The PDK used here is ASAP7 with modified .lib files: the timing, capacitance and power values were changed, while the .lef, .gds and wire RC files are unchanged. All results below are for the modified .lib, and differ from what the original PDK gives.

File: src/rtl/shrv_seq_pkg.sv
// Shared types and default stage numbering for the stage sequencer.
// Stage indices follow the classic five-phase fetch/decode/execute/memory/writeback order.
package shrv_seq_pkg;

   typedef enum logic [1:0] {
      RUN  = 2'd0,
      HALT = 2'd1,
      ERR  = 2'd2
   } seq_state_e;

   localparam int ST_FT = 0;
   localparam int ST_DC = 1;
   localparam int ST_EX = 2;
   localparam int ST_MA = 3;
   localparam int ST_WB = 4;

endpackage

File: src/rtl/stage_sequencer_if.sv
// Control/status bundle between the core controller and the stage sequencer.
// master drives hold/skip/flush/halt_req; slave (the sequencer) drives the stage outputs.
interface stage_sequencer_if #(
   parameter int NUM_STAGES = 5,
   parameter int CNT_W      = 16
);
   localparam int IDX_W = (NUM_STAGES > 1) ? $clog2(NUM_STAGES) : 1;

   logic [NUM_STAGES-1:0] hold;
   logic [NUM_STAGES-1:0] skip;
   logic                  flush;
   logic                  halt_req;

   logic [NUM_STAGES-1:0] stage_en;
   logic [NUM_STAGES-1:0] stage_fire;
   logic [IDX_W-1:0]      cur_stage;
   logic                  retire;
   logic                  halted;
   logic                  timeout_err;
   logic [CNT_W-1:0]      inst_cycles;

   modport master (
      output hold, skip, flush, halt_req,
      input  stage_en, stage_fire, cur_stage, retire, halted, timeout_err, inst_cycles
   );

   modport slave (
      input  hold, skip, flush, halt_req,
      output stage_en, stage_fire, cur_stage, retire, halted, timeout_err, inst_cycles
   );

endinterface

File: src/rtl/seq_next_stage.sv
// Finds the lowest non-skipped stage above cur; wrap=1 when none exists (next is stage 0).
// Purely combinational; skip[0] never matters since stage 0 is always entered on wrap.
module seq_next_stage #(
   parameter int NUM_STAGES = 5,
   parameter int IDX_W      = 3
) (
   input  logic [IDX_W-1:0]      cur,
   input  logic [NUM_STAGES-1:0] skip,
   output logic [IDX_W-1:0]      nxt,
   output logic                  wrap
);

   logic unused_skip0;
   assign unused_skip0 = skip[0];

   // Descending scan so the last hit is the lowest qualifying index.
   always_comb begin
      nxt  = '0;
      wrap = 1'b1;
      for (int k = NUM_STAGES - 1; k >= 1; k--) begin
         if ((k > int'(cur)) && !skip[k]) begin
            nxt  = IDX_W'(k);
            wrap = 1'b0;
         end
      end
   end

endmodule

File: src/rtl/stage_sequencer.sv
// One-hot multi-cycle stage sequencer with hold/skip, flush, halt at instruction boundary and a hold watchdog.
// stage_fire/retire are combinational from state, hold and flush; every other output is registered.
module stage_sequencer
   import shrv_seq_pkg::*;
#(
   parameter int NUM_STAGES  = 5,
   parameter int TIMEOUT_CYC = 255,
   parameter int CNT_W       = 16
) (
   input logic               clk,
   input logic               rst,
   stage_sequencer_if.slave  bus
);

   localparam int IDX_W = (NUM_STAGES > 1) ? $clog2(NUM_STAGES) : 1;
   localparam int WD_W  = (TIMEOUT_CYC > 1) ? $clog2(TIMEOUT_CYC) : 1;
   localparam logic [WD_W-1:0]  WD_LIMIT = (TIMEOUT_CYC > 0) ? WD_W'(TIMEOUT_CYC - 1) : '0;
   localparam logic [CNT_W-1:0] CNT_MAX  = '1;

   seq_state_e            state_q, state_nxt;
   logic [IDX_W-1:0]      cur_q, cur_nxt;
   logic [NUM_STAGES-1:0] en_q, en_nxt;
   logic [WD_W-1:0]       wd_q, wd_nxt;
   logic [CNT_W-1:0]      icnt_q, icnt_nxt;
   logic [CNT_W-1:0]      inst_q, inst_nxt;
   logic                  halted_q, terr_q;

   logic [IDX_W-1:0]      srch_nxt;
   logic                  srch_wrap;
   logic                  run, held, wd_trip;
   logic [CNT_W-1:0]      icnt_inc;
   logic [NUM_STAGES-1:0] fire_c;
   logic                  retire_c;

   seq_next_stage #(
      .NUM_STAGES (NUM_STAGES),
      .IDX_W      (IDX_W)
   ) u_next (
      .cur  (cur_q),
      .skip (bus.skip),
      .nxt  (srch_nxt),
      .wrap (srch_wrap)
   );

   assign run      = (state_q == RUN) && !rst;
   assign held     = bus.hold[cur_q];
   // The trip cycle is the last held cycle that brings the count to the limit.
   assign wd_trip  = (TIMEOUT_CYC > 0) && run && held && (wd_q == WD_LIMIT);
   assign icnt_inc = (icnt_q == CNT_MAX) ? icnt_q : icnt_q + 1'b1;

   always_comb begin
      state_nxt = state_q;
      cur_nxt   = cur_q;
      wd_nxt    = wd_q;
      icnt_nxt  = icnt_q;
      inst_nxt  = inst_q;
      fire_c    = '0;
      retire_c  = 1'b0;

      unique case (state_q)
         RUN: begin
            if (bus.flush) begin
               cur_nxt  = '0;
               wd_nxt   = '0;
               icnt_nxt = '0;
            end else if (wd_trip) begin
               state_nxt = ERR;
            end else if (held) begin
               wd_nxt   = wd_q + 1'b1;
               icnt_nxt = icnt_inc;
            end else begin
               fire_c[cur_q] = run;
               wd_nxt        = '0;
               if (srch_wrap) begin
                  retire_c = run;
                  inst_nxt = icnt_inc;
                  icnt_nxt = '0;
                  cur_nxt  = '0;
                  if (bus.halt_req) begin
                     state_nxt = HALT;
                  end
               end else begin
                  cur_nxt  = srch_nxt;
                  icnt_nxt = icnt_inc;
               end
            end
         end
         HALT: begin
            if (!bus.flush && !bus.halt_req) begin
               state_nxt = RUN;
               cur_nxt   = '0;
            end
         end
         ERR: begin
            state_nxt = ERR;
         end
         default: begin
            state_nxt = ERR;
         end
      endcase

      en_nxt = (state_nxt == RUN) ? (NUM_STAGES'(1) << cur_nxt) : '0;
   end

   always_ff @(posedge clk) begin
      if (rst) begin
         state_q  <= RUN;
         cur_q    <= IDX_W'(ST_FT);
         en_q     <= NUM_STAGES'(1);
         wd_q     <= '0;
         icnt_q   <= '0;
         inst_q   <= '0;
         halted_q <= 1'b0;
         terr_q   <= 1'b0;
      end else begin
         state_q  <= state_nxt;
         cur_q    <= cur_nxt;
         en_q     <= en_nxt;
         wd_q     <= wd_nxt;
         icnt_q   <= icnt_nxt;
         inst_q   <= inst_nxt;
         halted_q <= (state_nxt == HALT);
         terr_q   <= (state_nxt == ERR);
      end
   end

   // en_q resets to stage 0 so the first post-reset cycle is already active; mask it while in reset.
   assign bus.stage_en    = en_q & {NUM_STAGES{~rst}};
   assign bus.stage_fire  = fire_c;
   assign bus.retire      = retire_c;
   assign bus.cur_stage   = cur_q;
   assign bus.halted      = halted_q;
   assign bus.timeout_err = terr_q;
   assign bus.inst_cycles = inst_q;

endmodule

File: src/flat_wrapper.sv
// flat-port wrapper written by rule: the top's interface ports become plain ports
module stage_sequencer_flat import shrv_seq_pkg::*;
#(
   parameter int NUM_STAGES  = 5,
   parameter int TIMEOUT_CYC = 255,
   parameter int CNT_W       = 16
)
  (clk, rst, bus_hold, bus_skip, bus_flush, bus_halt_req, bus_stage_en, bus_stage_fire, bus_cur_stage, bus_retire, bus_halted, bus_timeout_err, bus_inst_cycles);
  stage_sequencer_if #(.NUM_STAGES(NUM_STAGES), .CNT_W(CNT_W)) bus_i ();
  input logic clk;
  input logic rst;
  input wire logic [$bits(bus_i.hold)-1:0] bus_hold;
  input wire logic [$bits(bus_i.skip)-1:0] bus_skip;
  input wire logic [$bits(bus_i.flush)-1:0] bus_flush;
  input wire logic [$bits(bus_i.halt_req)-1:0] bus_halt_req;
  output wire logic [$bits(bus_i.stage_en)-1:0] bus_stage_en;
  output wire logic [$bits(bus_i.stage_fire)-1:0] bus_stage_fire;
  output wire logic [$bits(bus_i.cur_stage)-1:0] bus_cur_stage;
  output wire logic [$bits(bus_i.retire)-1:0] bus_retire;
  output wire logic [$bits(bus_i.halted)-1:0] bus_halted;
  output wire logic [$bits(bus_i.timeout_err)-1:0] bus_timeout_err;
  output wire logic [$bits(bus_i.inst_cycles)-1:0] bus_inst_cycles;
  assign bus_i.hold = bus_hold;
  assign bus_i.skip = bus_skip;
  assign bus_i.flush = bus_flush;
  assign bus_i.halt_req = bus_halt_req;
  assign bus_stage_en = bus_i.stage_en;
  assign bus_stage_fire = bus_i.stage_fire;
  assign bus_cur_stage = bus_i.cur_stage;
  assign bus_retire = bus_i.retire;
  assign bus_halted = bus_i.halted;
  assign bus_timeout_err = bus_i.timeout_err;
  assign bus_inst_cycles = bus_i.inst_cycles;
  stage_sequencer #(.NUM_STAGES(NUM_STAGES), .TIMEOUT_CYC(TIMEOUT_CYC), .CNT_W(CNT_W)) u_core (.clk(clk), .rst(rst), .bus(bus_i));
endmodule
File: config.mk
export PLATFORM = asap7
export DESIGN_NAME = stage_sequencer_flat
export DESIGN_NICKNAME = d
export VERILOG_FILES = /design/src/rtl/shrv_seq_pkg.sv /design/src/rtl/stage_sequencer_if.sv /design/src/rtl/seq_next_stage.sv /design/src/rtl/stage_sequencer.sv /design/src/flat_wrapper.sv
export SDC_FILE = /design/constraint.sdc
export NUM_CORES = 1
export LEC_CHECK = 0
export BC_NLDM_LIB_FILES = /design/modified/asap7sc7p5t_AO_RVT_FF_nldm_211120.lib /design/modified/asap7sc7p5t_INVBUF_RVT_FF_nldm_220122.lib /design/modified/asap7sc7p5t_OA_RVT_FF_nldm_211120.lib /design/modified/asap7sc7p5t_SIMPLE_RVT_FF_nldm_211120.lib /design/modified/asap7sc7p5t_SEQ_RVT_FF_nldm_220123.lib
export BUFFER_PORTS_ARGS = -buffer_cell BUFx2_ASAP7_75t_R
export CORE_MARGIN = 1
export CORE_UTILIZATION = 36
export CORNER = BC
export DETAILED_ROUTE_END_ITERATION = 10
export PLACE_DENSITY = 0.62
export SLEW_MARGIN = 5
export SYNTH_ARGS = -nofsm -noshare
export SYNTH_HDL_FRONTEND = slang
export SYNTH_SLANG_ARGS = --single-unit
File: constraint.sdc
# times in ps, capacitances in fF
create_clock -name clk -period 440 [get_ports clk]
set_input_delay 44 -clock clk [delete_from_list [all_inputs] [get_ports clk]]
set_output_delay 44 -clock clk [all_outputs]
set_load 1 [all_outputs]
File: asap7_excerpts/config.mk
# Excerpt of asap7/config.mk
# A value set with ?= is a default, which the design's own settings replace.
export DONT_USE_CELLS          = *x1p*_ASAP7* *xp*_ASAP7*
export DONT_USE_CELLS          += SDF* ICG*
export IO_PLACER_H             ?= M4
export IO_PLACER_V             ?= M5
export MIN_ROUTING_LAYER       ?= M2
export MIN_CLK_ROUTING_LAYER   ?= M4
export MAX_ROUTING_LAYER       ?= M7
File: asap7_excerpts/tech.lef
# Excerpt of asap7/lef/asap7_tech_1x_201209.lef
LAYER M1
  TYPE ROUTING ;
  DIRECTION VERTICAL ;
  PITCH 0.036 ;
  WIDTH 0.018 ;
END M1
LAYER M2
  TYPE ROUTING ;
  DIRECTION HORIZONTAL ;
  WIDTH 0.018 ;
  PITCH 0.045 0.036 ;
END M2
LAYER M3
  TYPE ROUTING ;
  DIRECTION VERTICAL ;
  PITCH 0.036 ;
  WIDTH 0.018 ;
END M3
LAYER M4
  TYPE ROUTING ;
  DIRECTION HORIZONTAL ;
  PITCH 0.048 ;
  WIDTH 0.024 ;
END M4
LAYER M5
  TYPE ROUTING ;
  DIRECTION VERTICAL ;
  PITCH 0.048 ;
  WIDTH 0.024 ;
END M5
LAYER M6
  TYPE ROUTING ;
  DIRECTION HORIZONTAL ;
  PITCH 0.064 ;
  WIDTH 0.032 ;
END M6
LAYER M7
  TYPE ROUTING ;
  DIRECTION VERTICAL ;
  PITCH 0.064 ;
  WIDTH 0.032 ;
  TYPE ROUTING ;
  DIRECTION VERTICAL ;
END M7
# Excerpt of asap7/lef/asap7sc7p5t_28_R_1x_220121a.lef
SITE asap7sc7p5t
  CLASS CORE ;
  SIZE 0.054 BY 0.270 ;
END asap7sc7p5t
File: asap7_excerpts/setRC.tcl
# Excerpt of asap7/setRC.tcl
# kohm/um and fF/um, for estimates until the routed wires are extracted.
set_layer_rc -layer M2 -resistance 4.62311E-02 -capacitance 1.84542E-01
set_layer_rc -layer M3 -resistance 3.63251E-02 -capacitance 1.53955E-01
set_layer_rc -layer M4 -resistance 2.03083E-02 -capacitance 1.89434E-01
set_layer_rc -layer M5 -resistance 1.93005E-02 -capacitance 1.71593E-01
set_layer_rc -layer M6 -resistance 1.18619E-02 -capacitance 1.76146E-01
set_layer_rc -layer M7 -resistance 1.25311E-02 -capacitance 1.47030E-01
set_wire_rc -signal -resistance 3.23151E-02 -capacitance 1.73323E-01
set_wire_rc -clock -resistance 5.13971E-02 -capacitance 1.44549E-01
File: asap7_excerpts/modified/cells.lib
/* modified .lib (not the original values) */
/* An excerpt, not the whole library; the values are the modified ones that the flow read. It holds,
   for a selection of cell families, the type with the most total area after synthesis (run 1). Some
   cells of the worst setup path after synthesis (run 1) are included. Some of that path's arcs have
   their delay table, with only the index points near the path's slews and loads. Of an arc's
   conditions, only those that set its delay on the path are kept. The other tables are samples, cut
   to their first index points. All files have the units and conditions of the first. Other cells,
   attributes and tables are omitted. */
/* /design/modified/asap7sc7p5t_AO_RVT_FF_nldm_211120.lib (modified) */
library (asap7sc7p5t_AO_RVT_FF_nldm_211120) {
  delay_model : table_lookup;
  capacitive_load_unit (1,ff);
  leakage_power_unit : "1pW";
  time_unit : "1ps";
  voltage_unit : "1V";
  nom_voltage : 0.77;
  lu_table_template (delay_template_7x7_x1) {
    variable_1 : input_net_transition;
    variable_2 : total_output_net_capacitance;
  }
  cell (AO21x1_ASAP7_75t_R) {
    area : 0.08748;
    leakage_power () {
      value : 75.4539;
    }
    pin (Y) {
      direction : output;
      function : "(A1 * A2) + (B)";
    }
    pin (A1) {
      direction : input;
      capacitance : 0.496006;
      rise_capacitance : 0.496006;
      fall_capacitance : 0.489278;
    }
    pin (A2) {
      direction : input;
      capacitance : 0.507338;
      rise_capacitance : 0.507338;
      fall_capacitance : 0.507201;
    }
    pin (B) {
      direction : input;
      capacitance : 0.50757;
      rise_capacitance : 0.501454;
      fall_capacitance : 0.50757;
    }
  }
  cell (AO21x2_ASAP7_75t_R) {
    area : 0.10206;
    pin (Y) {
      direction : output;
      function : "(A1 * A2) + (B)";
      timing () {
        related_pin : "B";
        timing_sense : positive_unate;
        timing_type : combinational;
        when : "(!A1 * A2)";
        cell_fall (delay_template_7x7_x1) {
          index_1 ("5, 10");
          index_2 ("1.44, 2.88");
          values ( \
            "26.3588, 29.9599", \
            "27.993, 31.6065" \
          );
        }
      }
    }
    pin (A1) {
      direction : input;
      capacitance : 0.495708;
      rise_capacitance : 0.495708;
      fall_capacitance : 0.490326;
    }
    pin (A2) {
      direction : input;
      capacitance : 0.508446;
      rise_capacitance : 0.508386;
      fall_capacitance : 0.508446;
    }
    pin (B) {
      direction : input;
      capacitance : 0.508649;
      rise_capacitance : 0.502893;
      fall_capacitance : 0.508649;
    }
  }
}
/* /design/modified/asap7sc7p5t_INVBUF_RVT_FF_nldm_220122.lib (modified) */
library (asap7sc7p5t_INVBUF_RVT_FF_nldm_211120) {
  lu_table_template (delay_template_7x7_x1) {
    variable_1 : input_net_transition;
    variable_2 : total_output_net_capacitance;
  }
  cell (BUFx2_ASAP7_75t_R) {
    area : 0.0729;
    leakage_power () {
      value : 42.6195;
    }
    pin (Y) {
      direction : output;
      function : "A";
    }
    pin (A) {
      direction : input;
      capacitance : 0.536649;
      rise_capacitance : 0.536649;
      fall_capacitance : 0.536337;
    }
  }
  cell (BUFx6f_ASAP7_75t_R) {
    area : 0.1458;
    pin (Y) {
      direction : output;
      function : "A";
      timing () {
        related_pin : "A";
        timing_sense : positive_unate;
        timing_type : combinational;
        cell_fall (delay_template_7x7_x1) {
          index_1 ("5, 10, 20, 40");
          index_2 ("2.88, 5.76, 11.52");
          values ( \
            "17.7264, 20.2054, 24.3712", \
            "20.315, 22.7758, 26.9724", \
            "24.9897, 27.4887, 31.6084", \
            "31.6991, 34.3368, 38.6475" \
          );
        }
      }
    }
    pin (A) {
      direction : input;
      capacitance : 1.23984;
      rise_capacitance : 1.23984;
      fall_capacitance : 1.23655;
    }
  }
  cell (INVx1_ASAP7_75t_R) {
    area : 0.04374;
    leakage_power () {
      value : 17.9389;
    }
    pin (Y) {
      direction : output;
      function : "!A";
      timing () {
        related_pin : "A";
        timing_sense : negative_unate;
        timing_type : combinational;
        cell_rise (delay_template_7x7_x1) {
          index_1 ("5, 10");
          index_2 ("0.72, 1.44");
          values ( \
            "8.03097, 11.0846", \
            "10.3164, 13.685" \
          );
        }
      }
    }
    pin (A) {
      direction : input;
      capacitance : 0.526461;
      rise_capacitance : 0.526432;
      fall_capacitance : 0.526461;
    }
  }
}
/* /design/modified/asap7sc7p5t_OA_RVT_FF_nldm_211120.lib (modified) */
library (asap7sc7p5t_OA_RVT_FF_nldm_211120) {
  lu_table_template (delay_template_7x7_x1) {
    variable_1 : input_net_transition;
    variable_2 : total_output_net_capacitance;
  }
  cell (OA211x2_ASAP7_75t_R) {
    area : 0.11664;
    leakage_power () {
      value : 64.8233;
    }
    pin (Y) {
      direction : output;
      function : "(A1 * B * C) + (A2 * B * C)";
      timing () {
        related_pin : "A1";
        timing_sense : positive_unate;
        timing_type : combinational;
        cell_fall (delay_template_7x7_x1) {
          index_1 ("5, 10, 20, 40");
          index_2 ("1.44, 2.88");
          values ( \
            "28.6006, 32.1644", \
            "29.929, 33.51", \
            "32.6877, 36.2472", \
            "37.9272, 41.5555" \
          );
        }
      }
    }
    pin (A1) {
      direction : input;
      capacitance : 0.492461;
      rise_capacitance : 0.488341;
      fall_capacitance : 0.492461;
    }
    pin (A2) {
      direction : input;
      capacitance : 0.519081;
      rise_capacitance : 0.518761;
      fall_capacitance : 0.519081;
    }
    pin (B) {
      direction : input;
      capacitance : 0.397685;
      rise_capacitance : 0.397685;
      fall_capacitance : 0.391565;
    }
    pin (C) {
      direction : input;
      capacitance : 0.407008;
      rise_capacitance : 0.407008;
      fall_capacitance : 0.399619;
    }
  }
}
/* /design/modified/asap7sc7p5t_SIMPLE_RVT_FF_nldm_211120.lib (modified) */
library (asap7sc7p5t_SIMPLE_RVT_FF_nldm_250407) {
  lu_table_template (delay_template_7x7) {
    variable_1 : input_net_transition;
    variable_2 : total_output_net_capacitance;
  }
  power_lut_template (power_template_7x7) {
    variable_1 : input_transition_time;
    variable_2 : total_output_net_capacitance;
  }
  cell (AND2x2_ASAP7_75t_R) {
    area : 0.08748;
    cell_leakage_power : 70.3699;
    leakage_power () {
      value : 70.3699;
    }
    pin (Y) {
      direction : output;
      function : "(A * B)";
    }
    pin (A) {
      direction : input;
      capacitance : 0.446766;
      rise_capacitance : 0.446766;
      fall_capacitance : 0.437846;
    }
    pin (B) {
      direction : input;
      capacitance : 0.455839;
      rise_capacitance : 0.45515;
      fall_capacitance : 0.455839;
    }
  }
  cell (AND2x4_ASAP7_75t_R) {
    area : 0.1458;
    pin (Y) {
      direction : output;
      function : "(A * B)";
      timing () {
        related_pin : "B";
        timing_sense : positive_unate;
        timing_type : combinational;
        cell_fall (delay_template_7x7) {
          index_1 ("5, 10, 20, 40");
          index_2 ("2.88, 5.76, 11.52");
          values ( \
            "18.2372, 21.2576, 26.4228", \
            "20.4804, 23.4958, 28.6695", \
            "24.732, 27.747, 32.9442", \
            "31.0712, 34.2508, 39.6024" \
          );
        }
      }
    }
    pin (A) {
      direction : input;
      capacitance : 0.891349;
      rise_capacitance : 0.891349;
      fall_capacitance : 0.873487;
    }
    pin (B) {
      direction : input;
      capacitance : 0.858967;
      rise_capacitance : 0.857442;
      fall_capacitance : 0.858967;
    }
  }
  cell (NAND2x1_ASAP7_75t_R) {
    area : 0.08748;
    cell_leakage_power : 45.2741;
    leakage_power () {
      value : 45.2741;
    }
    pin (Y) {
      direction : output;
      function : "(!A) + (!B)";
      timing () {
        related_pin : "A";
        timing_sense : negative_unate;
        timing_type : combinational;
        cell_rise (delay_template_7x7) {
          index_1 ("5, 10");
          index_2 ("0.72, 1.44");
          values ( \
            "12.4855, 15.7091", \
            "15.1243, 18.3672" \
          );
        }
      }
    }
    pin (A) {
      direction : input;
      capacitance : 0.841604;
      rise_capacitance : 0.841604;
      fall_capacitance : 0.815342;
    }
    pin (B) {
      direction : input;
      capacitance : 0.842829;
      rise_capacitance : 0.841573;
      fall_capacitance : 0.842829;
    }
  }
  cell (NOR2x1_ASAP7_75t_R) {
    area : 0.08748;
    cell_leakage_power : 27.065;
    leakage_power () {
      value : 27.065;
    }
    pin (Y) {
      direction : output;
      function : "(!A * !B)";
      timing () {
        related_pin : "A";
        timing_sense : negative_unate;
        timing_type : combinational;
        cell_rise (delay_template_7x7) {
          index_1 ("5, 10, 20");
          index_2 ("0.72, 1.44, 2.88");
          values ( \
            "10.0221, 12.8124, 18.2699", \
            "11.8222, 14.7016, 20.1864", \
            "14.1415, 17.5745, 23.6689" \
          );
        }
      }
      internal_power () {
        related_pin : "B";
        rise_power (power_template_7x7) {
          index_1 ("5, 10, 20");
          index_2 ("0.72, 1.44, 2.88");
          values ( \
            "0.530327, 0.542583, 0.55244", \
            "0.516701, 0.526865, 0.540259", \
            "0.514293, 0.51945, 0.527992" \
          );
        }
      }
    }
    pin (A) {
      direction : input;
      capacitance : 1.22017;
      rise_capacitance : 1.17908;
      fall_capacitance : 1.22017;
    }
    pin (B) {
      direction : input;
      capacitance : 1.23669;
      rise_capacitance : 1.23669;
      fall_capacitance : 1.2345;
    }
  }
  cell (OR3x1_ASAP7_75t_R) {
    area : 0.08748;
    cell_leakage_power : 40.0437;
    leakage_power () {
      value : 40.0437;
    }
    pin (Y) {
      direction : output;
      function : "(A) + (B) + (C)";
      internal_power () {
        related_pin : "C";
        rise_power (power_template_7x7) {
          index_1 ("5, 10");
          index_2 ("0.72, 1.44, 2.88");
          values ( \
            "0.366617, 0.378615, 0.388462", \
            "0.357491, 0.367031, 0.37833" \
          );
        }
      }
    }
    pin (A) {
      direction : input;
      capacitance : 0.496808;
      rise_capacitance : 0.496808;
      fall_capacitance : 0.495875;
    }
    pin (B) {
      direction : input;
      capacitance : 0.466022;
      rise_capacitance : 0.45711;
      fall_capacitance : 0.466022;
    }
    pin (C) {
      direction : input;
      capacitance : 0.491164;
      rise_capacitance : 0.481204;
      fall_capacitance : 0.491164;
    }
  }
  cell (OR4x1_ASAP7_75t_R) {
    area : 0.10206;
    pin (Y) {
      direction : output;
      function : "(A) + (B) + (C) + (D)";
      timing () {
        related_pin : "C";
        timing_sense : positive_unate;
        timing_type : combinational;
        cell_fall (delay_template_7x7) {
          index_1 ("10, 20");
          index_2 ("0.72, 1.44");
          values ( \
            "31.3443, 34.8159", \
            "33.4824, 36.9496" \
          );
        }
      }
    }
    pin (A) {
      direction : input;
      capacitance : 0.499267;
      rise_capacitance : 0.499267;
      fall_capacitance : 0.498089;
    }
    pin (B) {
      direction : input;
      capacitance : 0.46637;
      rise_capacitance : 0.457629;
      fall_capacitance : 0.46637;
    }
    pin (C) {
      direction : input;
      capacitance : 0.465374;
      rise_capacitance : 0.455746;
      fall_capacitance : 0.465374;
    }
    pin (D) {
      direction : input;
      capacitance : 0.479137;
      rise_capacitance : 0.468669;
      fall_capacitance : 0.479137;
    }
  }
  cell (XNOR2x2_ASAP7_75t_R) {
    area : 0.16038;
    cell_leakage_power : 83.3571;
    leakage_power () {
      value : 83.3571;
    }
    pin (Y) {
      direction : output;
      function : "(A * B) + (!A * !B)";
    }
    pin (A) {
      direction : input;
      capacitance : 0.887437;
      rise_capacitance : 0.882181;
      fall_capacitance : 0.887437;
    }
    pin (B) {
      direction : input;
      capacitance : 0.831759;
      rise_capacitance : 0.831759;
      fall_capacitance : 0.752938;
    }
  }
  cell (XOR2x2_ASAP7_75t_R) {
    area : 0.16038;
    pin (Y) {
      direction : output;
      function : "(A * !B) + (!A * B)";
      timing () {
        related_pin : "B";
        timing_sense : non_unate;
        timing_type : combinational;
        cell_rise (delay_template_7x7) {
          index_1 ("10, 20");
          index_2 ("1.44, 2.88");
          values ( \
            "37.5803, 41.4663", \
            "41.9614, 45.844" \
          );
        }
      }
    }
    pin (A) {
      direction : input;
      capacitance : 0.816577;
      rise_capacitance : 0.75335;
      fall_capacitance : 0.816577;
    }
    pin (B) {
      direction : input;
      capacitance : 0.887027;
      rise_capacitance : 0.887027;
      fall_capacitance : 0.881664;
    }
  }
}
/* /design/modified/asap7sc7p5t_SEQ_RVT_FF_nldm_220123.lib (modified) */
library (asap7sc7p5t_SEQ_RVT_FF_nldm_220123) {
  lu_table_template (delay_template_7x7) {
    variable_1 : input_net_transition;
    variable_2 : total_output_net_capacitance;
  }
  power_lut_template (passive_power_template_7x1) {
    variable_1 : input_transition_time;
  }
  cell (DFFHQNx1_ASAP7_75t_R) {
    area : 0.2916;
    leakage_power () {
      value : 85.8979;
    }
    pin (QN) {
      direction : output;
      function : "IQN";
      timing () {
        related_pin : "CLK";
        timing_sense : non_unate;
        timing_type : rising_edge;
        cell_fall (delay_template_7x7) {
          index_1 ("5, 10, 20");
          index_2 ("1.44, 2.88");
          values ( \
            "58.694, 68.1674", \
            "61.2, 70.6758", \
            "65.6543, 75.12" \
          );
        }
      }
    }
    pin (CLK) {
      direction : input;
      capacitance : 0.568991;
      rise_capacitance : 0.564019;
      fall_capacitance : 0.568991;
      internal_power () {
        when : "(!D * !QN)";
        fall_power (passive_power_template_7x1) {
          index_1 ("5, 10");
          values ( \
            "0.729938, 0.724046" \
          );
        }
      }
    }
    pin (D) {
      direction : input;
      capacitance : 0.677272;
      rise_capacitance : 0.677272;
      fall_capacitance : 0.674989;
    }
    ff (IQN,IQNN) {
      clocked_on : "CLK";
      next_state : "!D";
    }
  }
}
Results with the modified .lib:
Word level (Yosys, flattened, before mapping)
Cells that the tools add are included.
- flip-flop bits (word level): 52
- input bits: 14
- output and inout port bits: 32
- $add $sub $neg: 2
- order comparisons: 6
- equality and inequality tests: 6
- shift-type cells: 1
- multiplexer cells: 43
- bitwise operators: 7
- reduce and logical (&&, ||, !) cells: 21
- operators by type and width (operator ; count):
    $mux W16 ; 5
    $mux W3 ; 9
    $mux W8 ; 3
    $mux W5 ; 4
    $add A16 B1 Y16 const B ; 1
    $eq A16 B16 Y1 const B ; 1
    $mux W1 ; 12
    $mux W2 ; 6
    $and A5 B5 Y5 ; 2
    $logic_and A1 B1 Y1 ; 9
    $add A8 B1 Y8 const B ; 1
    $eq A8 B8 Y1 const B ; 1
    $logic_not A1 Y1 ; 7
    $gt A2 B3 Y1 const A ; 2
    $pmux W3 S2 ; 1
    $not A1 Y1 ; 5
    $reduce_and A5 Y1 ; 1
    $shl A1 B3 Y5 const A ; 1
    $eq A2 B1 Y1 const B ; 2
    $logic_not A2 Y1 ; 2
    $lt A3 B4 Y1 const B ; 1
    $pmux W2 S2 ; 1
    $bmux W1 S3 ; 1
    $demux W1 S3 ; 1
    other kinds (7) ; 7

Depth between registers and ports, before layout
Gate-level depths: netlist (run 1).
- depth in word-level cells: 14
- mapped depth: 9
- gate-level depth less buffers: 7

By module
A second synthesis (run 1) with hierarchy kept.
- cells, all modules: 347
- area total of the unflattened synthesis: 42.982 µm²
- modules (own cells, without submodules) (module ; instances ; cells an instance ; area an instance (µm²)):
    stage_sequencer ; 1 ; 333 ; 41.713
    seq_next_stage ; 1 ; 14 ; 1.268

Worst setup path after synthesis (run 1)
OpenSTA, ideal clock, no wires.
- path kind: reg2reg
- from: register u_core.cur_q[0], in the netlist u_core.bus.cur_stage[0]
- to: register u_core.wd_q[4]
- arrival time: 319.2 ps
- data required time: 414.9 ps
- path slack: 95.7 ps
- cell stages (with the launch flop): 10
- buffers on the path: 2
- cell sequence: DFFHQNx1 > BUFx6f > AND3x1 > AO21x2 > AND2x4 > OA211x2 > BUFx6f > OR4x1 > XOR2x2 > AND2x2
- longest elaborated chain between the ends: 6
- ends and longest elaborated chain (item ; line ; source):
    start: declaration ; stage_sequencer.sv:21 ; logic [IDX_W-1:0] cur_q, cur_nxt;
    start signal: assignment ; stage_sequencer.sv:108 ; cur_q <= IDX_W'(ST_FT);
    start signal: assignment ; stage_sequencer.sv:117 ; cur_q <= cur_nxt;
    $bmux W1 S3 * ; stage_sequencer.sv:46 ; assign held = bus.hold[cur_q];
    $mux W1 (not written as such) * ; stage_sequencer.sv:46 ;
    $logic_and A1 B1 Y1 (2 in a row) ; stage_sequencer.sv:48 ; assign wd_trip = (TIMEOUT_CYC > 0) && run && held && (wd_q == WD_LIMIT);
    $ne A2 B2 Y1 (no line) ; n/a ;
    $reduce_and A2 Y1 (no line) ; n/a ;
    end signal: assignment ; stage_sequencer.sv:119 ; wd_q <= wd_nxt;
    end: declaration ; stage_sequencer.sv:23 ; logic [WD_W-1:0] wd_q, wd_nxt;
Every way passes the cells marked *; elsewhere a longest branch is shown, timed or not. The select of a mux whose other input is x is not followed.
A chain may end at the register's enable or synchronous reset.

Final worst setup path (run 1)
- from: register u_core.cur_q[2], in the netlist u_core.bus.cur_stage[2]
- to: output port bus_stage_fire[2]
- longest elaborated chain between the ends: 9
- ends and longest elaborated chain (item ; line ; source):
    $lt A3 B4 Y1 (not written as such) or $ge A3 B1 Y1 (tied branches) ; stage_sequencer.sv:72 ; fire_c[cur_q] = run;
    $logic_and A1 B1 Y1 (not written as such) ; stage_sequencer.sv:72 ;
    $mux W1 (not written as such) ; stage_sequencer.sv:72 ;
    $demux W1 S3 ; stage_sequencer.sv:72 ;
    $and A5 B5 Y5 (no line) ; n/a ;
    $mux W5 ; stage_sequencer.sv:68 ; end else if (held) begin
    $mux W5 * ; stage_sequencer.sv:66 ; end else if (wd_trip) begin
    $mux W5 * ; stage_sequencer.sv:62 ; if (bus.flush) begin
    $mux W5 * ; stage_sequencer.sv:60 ; unique case (state_q)
    end: declaration ; flat_wrapper.sv:17 ; output wire logic [$bits(bus_i.stage_fire)-1:0] bus_stage_fire;
Marks and branches as above.

Use of the excerpt's cells after synthesis (run 1)
- cells by type (library cell ; count ; total area (µm²)):
    DFFHQNx1 ; 50 ; 14.580
    NOR2x1 ; 30 ; 2.624
    OR3x1 ; 25 ; 2.187
    AO21x1 ; 23 ; 2.012
    NAND2x1 ; 23 ; 2.012
    OA211x2 ; 17 ; 1.983
    INVx1 ; 43 ; 1.881
    AND2x2 ; 20 ; 1.750
    OR4x1 ; 10 ; 1.021
    BUFx2 ; 10 ; 0.729
    BUFx6f ; 5 ; 0.729
    AO21x2 ; 7 ; 0.714
    XNOR2x2 ; 2 ; 0.321
    XOR2x2 ; 2 ; 0.321
    AND2x4 ; 2 ; 0.292
    types not in the excerpt (24) ; 85 ; 9.390
    all cells ; 354 ; 42.544

Slew, load and delay along the worst setup path after synthesis (run 1)
OpenSTA, ideal clock, no wires.
- path kind: reg2reg
- launch clock arrival: 0.0 ps
- arc by arc (library cell ; arc ; edge in and out ; slew at the input (ps) ; output load (fF) ; cell delay (ps)):
    DFFHQNx1 ; CLK -> QN ; rise -> fall ; 0.0 ; 2.69 ; 64.4
    BUFx6f ; A -> Y ; fall -> fall ; 39.0 ; 5.63 ; 33.9
    AND3x1 ; A -> Y ; fall -> fall ; 14.3 ; 0.51 ; 16.8
    AO21x2 ; B -> Y ; fall -> fall ; 9.0 ; 2.59 ; 30.5
    AND2x4 ; B -> Y ; fall -> fall ; 16.0 ; 5.43 ; 25.7
    OA211x2 ; A1 -> Y ; fall -> fall ; 14.0 ; 1.24 ; 30.5
    BUFx6f ; A -> Y ; fall -> fall ; 13.8 ; 6.04 ; 24.7
    OR4x1 ; C -> Y ; fall -> fall ; 13.2 ; 1.36 ; 35.1
    XOR2x2 ; B -> Y ; fall -> rise ; 16.6 ; 0.46 ; 37.8
    AND2x2 ; B -> Y ; rise -> rise ; 9.5 ; 0.68 ; 19.8
- arrival time: 319.2 ps
- data required time: 414.9 ps
- path slack: 95.7 ps

Results with the modified .lib:
==> results of run 1 <==
worst register-to-register path, delay by kind of cell (launching register included):
| kind | cells | stage delay, ps |
|---|---|---|
| AO/OA/AOI/OAI | 4 | 155 |
| buffers and inverters | 1 | 41 |
| flip-flops | 1 | 96 |
| AND/OR/NAND/NOR | 2 | 100 |
repair_timing:
item	4_1_cts	5_1_grt
hold endpoints to repair	0	0
endpoints found under the setup margin	6	6
resized for setup	3	1
cloned	0	0
setup buffers	3	0
sequential cells by signal, summed over array words and instances, names as in the netlist:
name                    count
u_core.bus.inst_cycles     16
u_core.icnt_q              16
u_core.wd_q                 8
u_core.en_q                 5
u_core.bus.cur_stage        3
u_core.bus.halted           1
u_core.state_q              1
logic make-up (layout without fill, tap and decap cells):
family / Yosys count / count (layout) / share of synthesized area
AND/OR/NAND/NOR: 157 / 157 / 0.3461
AO/OA/AOI/OAI: 81 / 81 / 0.2108
flip-flops: 50 / 50 / 0.3427
buffers and inverters: 62 / 106 / 0.08533
XOR/XNOR: 4 / 4 / 0.01508
power breakdown:
group | switching [mW] | internal [mW] | leakage [nW]
clock network | 0.0587 | 0.0399 | 0.421
registers | 0.00312 | 0.175 | 4.75
logic | 0.0214 | 0.0173 | 14.7
layout make-up:
type	count	area, µm²
clock buffer	8	1.035
inverter	46	2.085
multi-input combinational	242	24.47
timing repair buffer	52	3.907
tap	78	2.274
fill	601	65.33
sequential	50	14.62
cells in the final DEF, fill, tap and decap left out, types with 2 or more instances in the layout:
master / n
DFFHQNx1_ASAP7_75t_R: 47
BUFx2_ASAP7_75t_R: 44
INVx1_ASAP7_75t_R: 43
NOR2x1_ASAP7_75t_R: 30
OR3x1_ASAP7_75t_R: 25
NAND2x1_ASAP7_75t_R: 23
AO21x1_ASAP7_75t_R: 23
AND3x1_ASAP7_75t_R: 20
AND2x2_ASAP7_75t_R: 20
OA211x2_ASAP7_75t_R: 17
OA21x2_ASAP7_75t_R: 13
OR2x2_ASAP7_75t_R: 11
OR4x1_ASAP7_75t_R: 10
BUFx3_ASAP7_75t_R: 8
AO21x2_ASAP7_75t_R: 7
BUFx4_ASAP7_75t_R: 7
OAI22x1_ASAP7_75t_R: 5
AND4x1_ASAP7_75t_R: 4
OAI21x1_ASAP7_75t_R: 4
AO32x1_ASAP7_75t_R: 3
AOI21x1_ASAP7_75t_R: 3
OR5x1_ASAP7_75t_R: 3
DFFHQNx2_ASAP7_75t_R: 3
INVx3_ASAP7_75t_R: 2
AND2x4_ASAP7_75t_R: 2
NOR3x1_ASAP7_75t_R: 2
AO22x1_ASAP7_75t_R: 2
XNOR2x2_ASAP7_75t_R: 2
XOR2x2_ASAP7_75t_R: 2
routing by layer:
layer  global-route usage  routed length [µm]  vias to the layer above  part of all wire
M7                      0                   0                        -                 0
M1                      -                   -                     1290                 -
M4                0.02392                  66                       27             0.083
M6                      0                   0                        0                 0
M3                 0.1176                 383                      125              0.48
M5                0.01647                  21                        0             0.026
M2                 0.1314                 324                     1681              0.41
stage by stage:
stage | instances | area, µm² | setup WS, ps | util | total power [mW]
2_1_floorplan | 354 | 42.54 | 95.69 | - | 0.2160
3_3_place_gp | 465 | 46.92 | 27.72 | 0.4126 | 0.2221
3_5_place_dp | 465 | 46.92 | 27.31 | 0.4126 | 0.2222
4_1_cts | 476 | 48.38 | 4.714 | 0.4254 | 0.3178
5_1_grt | 476 | 48.39 | 0.4209 | 0.4255 | 0.3240
6_report | 476 | 48.39 | 12.12 | 0.4255 | 0.3152
worst min-delay path by stage:
| stage | to | cells past startpoint |
|---|---|---|
| 3_3_place_gp | u_core.icnt_q[6]$_SDFFE_PP0P_ | 1 |
| 3_5_place_dp | u_core.icnt_q[6]$_SDFFE_PP0P_ | 1 |
| 2_1_floorplan | u_core.bus.halted$_SDFF_PP0_ | 1 |
| 5_1_grt | u_core.bus.halted$_SDFF_PP0_ | 2 |
| 4_1_cts | u_core.bus.halted$_SDFF_PP0_ | 2 |
| 6_report | u_core.bus.halted$_SDFF_PP0_ | 2 |
==> results.md, run 1 <==
Outcome:
- The flow ran to the end, and the final reports show no timing, DRC or antenna violations.

Worst setup path:
- The critical path arrival is around 380 ps.
- The worst endpoint required time is a little under 400 ps.
- The cell repeated most along the worst path is AND3x1_ASAP7_75t_R.
- In this design, the stage delay of the slowest critical-path cell is a little under 100 ps.
- The most critical setup path has its endpoint at bus_stage_fire[2].
- Together, buffers and inverters on the worst path number 1.
- The sort of element at the end of the critical path is an output pin.
- The register-to-register setup slack is 51 ps.
- The origin of the worst setup path is u_core.bus.cur_stage[2]$_SDFF_PP0_.
- On the critical path, the stage with the largest delay is an instance of DFFHQNx2_ASAP7_75t_R.
- The family of cells with the greatest summed delay on the critical path is simple AND/OR/NAND/NOR gates.
- The signal on the critical path passes through AND2x2 > AND3x1 > OR4x2 > OR3x1 > NOR2x1 > AND3x1 > BUFx2.
- The peak fanout along the critical path is 7.
- The path depth of the worst reg2reg path is 7.
- The endpoint identified for the worst register-to-register timing path is u_core.en_q[0]$_SDFF_PP1_.
- The critical path class is reg -> out.
- The critical path runs through a total of 7 cells.
- STA classifies the critical path startpoint as a flop.
- The startpoint identified for the worst register-to-register timing path is u_core.bus.cur_stage[2]$_SDFF_PP0_.

Synthesis:
- The netlist uses 39 different library cells.
- The commonest register cell after synthesis is DFFHQNx1_ASAP7_75t_R.
- The number of standard cells after synthesis is between 300 and 400.
- Synthesis inferred 50 register bits.
- Summing every instance area after synthesis gives ~43 µm².
- By instance count, the leading cell after synthesis is DFFHQNx1_ASAP7_75t_R.
- The post-synth net total is 368.
- The share of synthesized area in the top cell type comes to 0.3427.
- The synthesized area divided by synthesized cell count is between 0.1 and 0.15 µm².
- The number of warnings reported in the yosys synthesis log is 1.
- The sequential area share after synthesis is 0.3427.
- The biggest area contributor in the post-synthesis netlist is DFFHQNx1_ASAP7_75t_R.
- After synthesis, the cell types taking the most area are DFFHQNx1_ASAP7_75t_R (34%), NOR2x1_ASAP7_75t_R (6.2%), OR3x1_ASAP7_75t_R (5.1%).
- The commonest cells after synthesis are DFFHQNx1_ASAP7_75t_R (50), INVx1_ASAP7_75t_R (43), NOR2x1_ASAP7_75t_R (30).
- Of all flip-flops after synthesis, the portion carrying an async set or reset was 0.

Global route:
- The total global routing overflow is 0.
- The maximum number of pins on one net before global-route repair is 17.
- The first global-routing pass estimated approximately 1300 µm of wire.
- The via count of the first global-routing pass was roughly 2.9k.
- Across every metal layer, demand over resource in global routing totals 0.05928.

Floorplanning:
- The total area inside the core boundary comes to about 110 µm².
- The width of the chip is about 13 µm.
- From bottom edge to top edge, the die measures 12.87 µm.
- The die covers ~170 µm².
- The initial core utilization is 0.3741.
- The row count is 39.
- The number of placed I/O pins is 46.

Route:
- The average detailed-routed wire length per instance is 1.670 µm.
- After detailed routing, the number of remaining DRC violations is 0.
- The wire length reported by the detailed router is 795 µm.
- The post-detailed-route via-to-cell ratio is roughly 6.6.
- The number of vias after detailed routing is ~3.1k.
- In this run the remaining antenna-violating nets after routing total 0.
- The detailed router finished its first iteration with between 60 and 70 violations.
- The number of iterations in the first detailed-routing pass is 3.

Timing:
- Subtracting the final worst setup slack from the clock period gives 427.9 ps.
- The transition time at the pin with the least slew margin is ~120 ps.
- Based on the critical path, the design can be clocked at up to ~2.3 GHz.
- The part of the cycle the worst path needs is 0.9724.
- The total count of max-transition violations in the final report is 0.
- The final hold violation count is 0.
- The clock arrives with 3.983 ps of skew.
- The minimum hold slack is ~3.5 ps.
- Measured against its own limit, the worst slew margin works out to 0.6245.
- Setup repair after global routing left no endpoint under its margin.
- Setup violations remaining at the end of the flow were counted as 0.
- Adding up every negative setup slack in the final design gives 0 ps.

Clocking:
- The clock sink count is 50.
- The depth of the CTS H-tree is 2.
- For the worst-skew pair, the clock arrives at the later sink with an insertion delay of 69 ps.
- In this run, post-CTS hold repair placed 0 buffers.
- The clock transition at the register clock pins on the worst setup and hold paths after CTS is 33 ps.
- CTS placed an instance of BUFx4_ASAP7_75t_R at the clock tree root.
- The buffer levels on the longest clock path is 2.
- The TritonCTS clock tree is done.
- TritonCTS created 5 clock buffers.

Finish:
- The synthesis-to-layout area growth is 13.74%.
- In the final layout, the share of cells above drive strength 1 is 0.3744.
- The number of antenna diodes in the final layout is 0.
- The final layout contains around 410 nets.

Power:
- Power spread over the standard cell area amounts to roughly 6500 nW/µm².
- Summed over all cells, the static leakage comes to 19.82 nW.
- The largest voltage drop on the vdd net is around 2.9 mV.

Placed design:
- The post-detailed-placement half-perimeter wirelength is around 600 µm.
- Input and output buffers added on the ports amount to 44.
- The congestion estimate from routability-driven global placement came to ~0.56.

Flow run:
- The max-cap violation count is 0.

Worst hold path:
- The path class of the tightest hold or removal check is in -> reg.
- The hold path startpoint is bus_halt_req.
(Power assumes the default switching activity.)
==> run 2: changes to the inputs <==
ABC_AREA = 1   (was default)
Results with the modified .lib:
==> run 2 against run 1 <==
Design area is 5.4% higher; critical path depth stayed put; first-iteration DRC count is 43% lower; synthesized cell count is 6.8% higher; largest power group unchanged.
==> results.md, run 2 <==
Synthesis:
- The synthesis-stage register bit count is 50 (unchanged).
- The number of warnings reported in the yosys synthesis log is 1 (unchanged).
- The most common cell in the synthesized netlist is INVx1_ASAP7_75t_R.
- In the synthesized netlist, the cells that appear most often are INVx1_ASAP7_75t_R (60), DFFHQNx1_ASAP7_75t_R (50), NAND2x1_ASAP7_75t_R (43).
- The proportion of register bits with asynchronous set or reset after synthesis was 0 (unchanged).
- The sequential area share after synthesis is 0.3257 (-0.01697).
- The combined area of all synthesized cells is 44.76 µm² (+5.2%).
- The commonest register cell after synthesis is DFFHQNx1_ASAP7_75t_R.
- The number of distinct library cell variants in the gate-level netlist after synthesis was 35 (-10%).
- Ranked by total cell area, the synthesized netlist is headed by DFFHQNx1_ASAP7_75t_R (33%), AOI21x1_ASAP7_75t_R (8.9%), NAND2x1_ASAP7_75t_R (8.4%).
- The synthesized area divided by synthesized cell count was 0.1184 µm² (-1.5%).
- The post-synth net total is 392 (+6.5%).
- The number of standard cells after synthesis is 378 (+6.8%).
- The fraction of post-synthesis cell area in the top cell type by area came to 0.3257 (-0.01697).
- Of all cell types, the one taking the most synthesized area is DFFHQNx1_ASAP7_75t_R.

Finish:
- The number of nets in the final layout came to 436 (+6.1%).
- The total of fill cells in the finished design is 624 (+3.8%).
- The share of cells above drive strength 1 was 0.3191 (-0.05522).
- The antenna diode instance count is 0 (unchanged).
- The utilization of the core after routing is 0.4140 (-0.01147).
- The library cell used most frequently in the layout, excluding fill and tap cells, is INVx1_ASAP7_75t_R.
- Compared with the post-synthesis result, the final layout area differs by 13.91%.
- The top cell types in the final layout, fill and taps aside, are INVx1_ASAP7_75t_R (60), DFFHQNx1_ASAP7_75t_R (49), BUFx2_ASAP7_75t_R (44).

Worst hold path:
- The instance count along the most critical hold path came to 3 (+1).
- The tightest min-delay check is of the in -> reg type.

Timing:
- The final setup violation count is 0 (unchanged).
- The timing-limited maximum frequency is 2.380 GHz (+1.9%).
- The worst setup skew after layout is 5.283 ps (+1.299 ps).
- The total count of max-transition violations in the final report is 0 (unchanged).
- The transition time at the pin with the least slew margin is 117.8 ps (-2.330 ps).
- The least setup slack across all paths after layout came to 19.91 ps (+7.781 ps).
- The total negative slack for setup checks is 0 ps (unchanged).
- Setup repair after global routing left no endpoint under its margin.
- The shortest clock period the worst path allows after layout is 420.1 ps (-7.781 ps).
- The final hold violation count is 0 (unchanged).
- The headroom to the max-slew limit is 0.6318 (+0.007282).
- The part of the cycle the worst path needs came to 0.9548 (-0.01769).

Placed design:
- The worst slack after detailed placement was 52.62 ps (+25.30 ps).
- The number of port buffers is 44 (unchanged).
- The post-detailed-placement half-perimeter wirelength is 632.8 µm (+6.4%).
- The routability-driven placement congestion ratio was 0.5338 (-5.5%).

Floorplanning:
- The width of the chip is 13.15 µm (+2.2%).
- The core area came to 123.1 µm² (+8.3%).
- The number of placed I/O pins came to 46 (unchanged).
- The die height is 13.15 µm (+2.2%).
- The floorplan die area came to 172.9 µm² (+4.4%).
- The row count is 41 (+5.1%).
- The initial core utilization is 0.3635 (-0.01061).

Power:
- The power density of the placed cells was 6419 nW/µm² (-1.4%).
- The leakage component of the power came to 20.08 nW (+1.3%).
- The largest voltage drop on the vdd net is 2.762 mV (-6.4%).

Outcome:
- The flow ran to the end, and the final reports show no timing, DRC or antenna violations.

Clocking:
- TritonCTS built the clock tree.
- The clock transition at the register clock pins on the worst setup and hold paths after CTS is 36 ps (+3 ps).
- The tree is rooted in a BUFx4_ASAP7_75t_R.
- The depth of the CTS H-tree came to 2 (unchanged).
- The number of buffers created by CTS is 5 (unchanged).
- The clock sink count is 50 (unchanged).
- The quantity of hold-fixing buffers added after cts is 0 (unchanged).
- The buffer levels on the longest clock path is 2 (unchanged).
- The insertion delay of the later-clocked pin in the worst-skew pair is 71 ps (+2 ps).

Route:
- The routed length on M3 is 412 µm (+7.6%).
- The number of iterations in the first detailed-routing pass is 3 (unchanged).
- The wire length reported by the detailed router was 811 µm (+2.0%).
- The average detailed-routed wire length per instance is 1.606 µm (-3.8%).
- The wire length on M2 was 329 µm (+1.5%).
- The total DRC errors in the routed layout is 0 (unchanged).
- The post-detailed-route via-to-cell ratio is 6.105 (-6.9%).
- The routed wire length on M4 is 54 µm (-18%).
- The number of antenna-violating nets in the routed design was 0 (unchanged).
- The number of vias after detailed routing is 3083 (-1.3%).
- The DRC violation total after the first TritonRoute iteration was 39 (-43%).

Worst setup path:
- The sort of element at the end of the critical path is an output pin.
- The register-to-register setup slack is 43 ps (-8 ps).
- The timing endpoint of the critical path is bus_stage_fire[3].
- STA classifies the critical path startpoint as a flop.
- The most critical setup path has its startpoint at u_core.bus.cur_stage[0]$_SDFF_PP0_.
- The peak fanout along the critical path was 7 (unchanged).
- The path depth of the worst reg2reg path was 10 (+3).
- The origin of the critical flop-to-flop path is u_core.bus.cur_stage[2]$_SDFF_PP0_.
- The worst endpoint required time is 396 ps (about the same).
- The endpoint of the lowest-slack register-to-register path is u_core.icnt_q[11]$_SDFFE_PP0P_.
- The critical path class is reg -> out.
- The critical path arrival is 376 ps (-8 ps).

Global route:
- The M3 usage is 0.1274 (+0.009801).
- The maximum number of pins on one net before global-route repair is 27 (+10).
- The global-route wire length before repair is 1409 µm (+8.4%).
- The via count of the first global-routing pass is 3137 (+6.7%).
- The total global routing overflow came to 0 (unchanged).
- The M2 global-route usage is 0.1287 (-0.002645).
- The most used routing layer in global routing is M2.
- The global-route usage over all layers is 0.06086 (+0.001574).
- The M4 demand-to-capacity share in global routing was 0.02407 (+0.0001499).

Flow run:
- The max-cap violation count is 0 (unchanged).
## run 2: logic make-up after synthesis
kind of cell	share of synthesized area
simple gates	0.3003
compound gates	0.2524
flops	0.3257
buf+inv	0.1036
xor+xnor	0.01792
## run 2: through the flow
step / power [mW] / instance area (µm²) / cells / hold slack (ps)
floorplan: 0.2191 / 44.76 / 378 / 64.10
global placement: 0.2259 / 49.44 / 496 / 67.75
detailed placement: 0.2262 / 49.44 / 496 / 69.14
CTS: 0.3294 / 50.74 / 504 / 32.60
global route: 0.3377 / 50.99 / 505 / 33.29
finish: 0.3273 / 50.99 / 505 / 32.60
## run 2: metal layers
metal  up-vias  share of wire
M2        1635           0.41
M6           0              0
M4          25          0.067
M1        1307              -
M5           0          0.018
M7           -              0
M3         116           0.51
## run 2: worst min path at each step
stage	start	end	slack, ps
final	rst	u_core.icnt_q[10]$_SDFFE_PP0P_	33
after global routing	rst	u_core.icnt_q[10]$_SDFFE_PP0P_	33
after CTS	rst	u_core.icnt_q[10]$_SDFFE_PP0P_	33
after detailed placement	u_core.wd_q[7]$_SDFFE_PP0P_	u_core.wd_q[7]$_SDFFE_PP0P_	69
after global placement	u_core.wd_q[7]$_SDFFE_PP0P_	u_core.wd_q[7]$_SDFFE_PP0P_	68
after floorplan	rst	u_core.bus.cur_stage[0]$_SDFF_PP0_	64
## run 2: critical path, cell delays in order, from the launching register on
cell	delay, ps
DFFHQNx2_ASAP7_75t_R	89
BUFx4f_ASAP7_75t_R	38
NAND2x1_ASAP7_75t_R	24
AOI21x1_ASAP7_75t_R	17
OAI21x1_ASAP7_75t_R	31
AND3x4_ASAP7_75t_R	40
AND5x1_ASAP7_75t_R	39
BUFx2_ASAP7_75t_R	25
## run 2: layout make-up
class / count / area (µm²) / share of cell area
tap: 82 / 2.391 / 0.04690
sequential: 50 / 14.59 / 0.2862
multi-input combinational: 247 / 25.66 / 0.5033
inverter: 67 / 3.193 / 0.06263
clock inverter: 1 / 0.3208 / 0.006291
clock buffer: 7 / 0.9769 / 0.01916
timing repair buffer: 51 / 3.849 / 0.07549
## run 2: repair_timing
action,CTS,global route
setup buffers,0,1
gates resized for setup,0,4
setup endpoints to repair,0,5
## run 2: power by group
group          internal [mW]  switching (mW)  total [mW]
logic                 0.0154          0.0264      0.0417
clock network         0.0420          0.0653       0.107
registers              0.176         0.00258       0.178
total                  0.233          0.0943       0.327
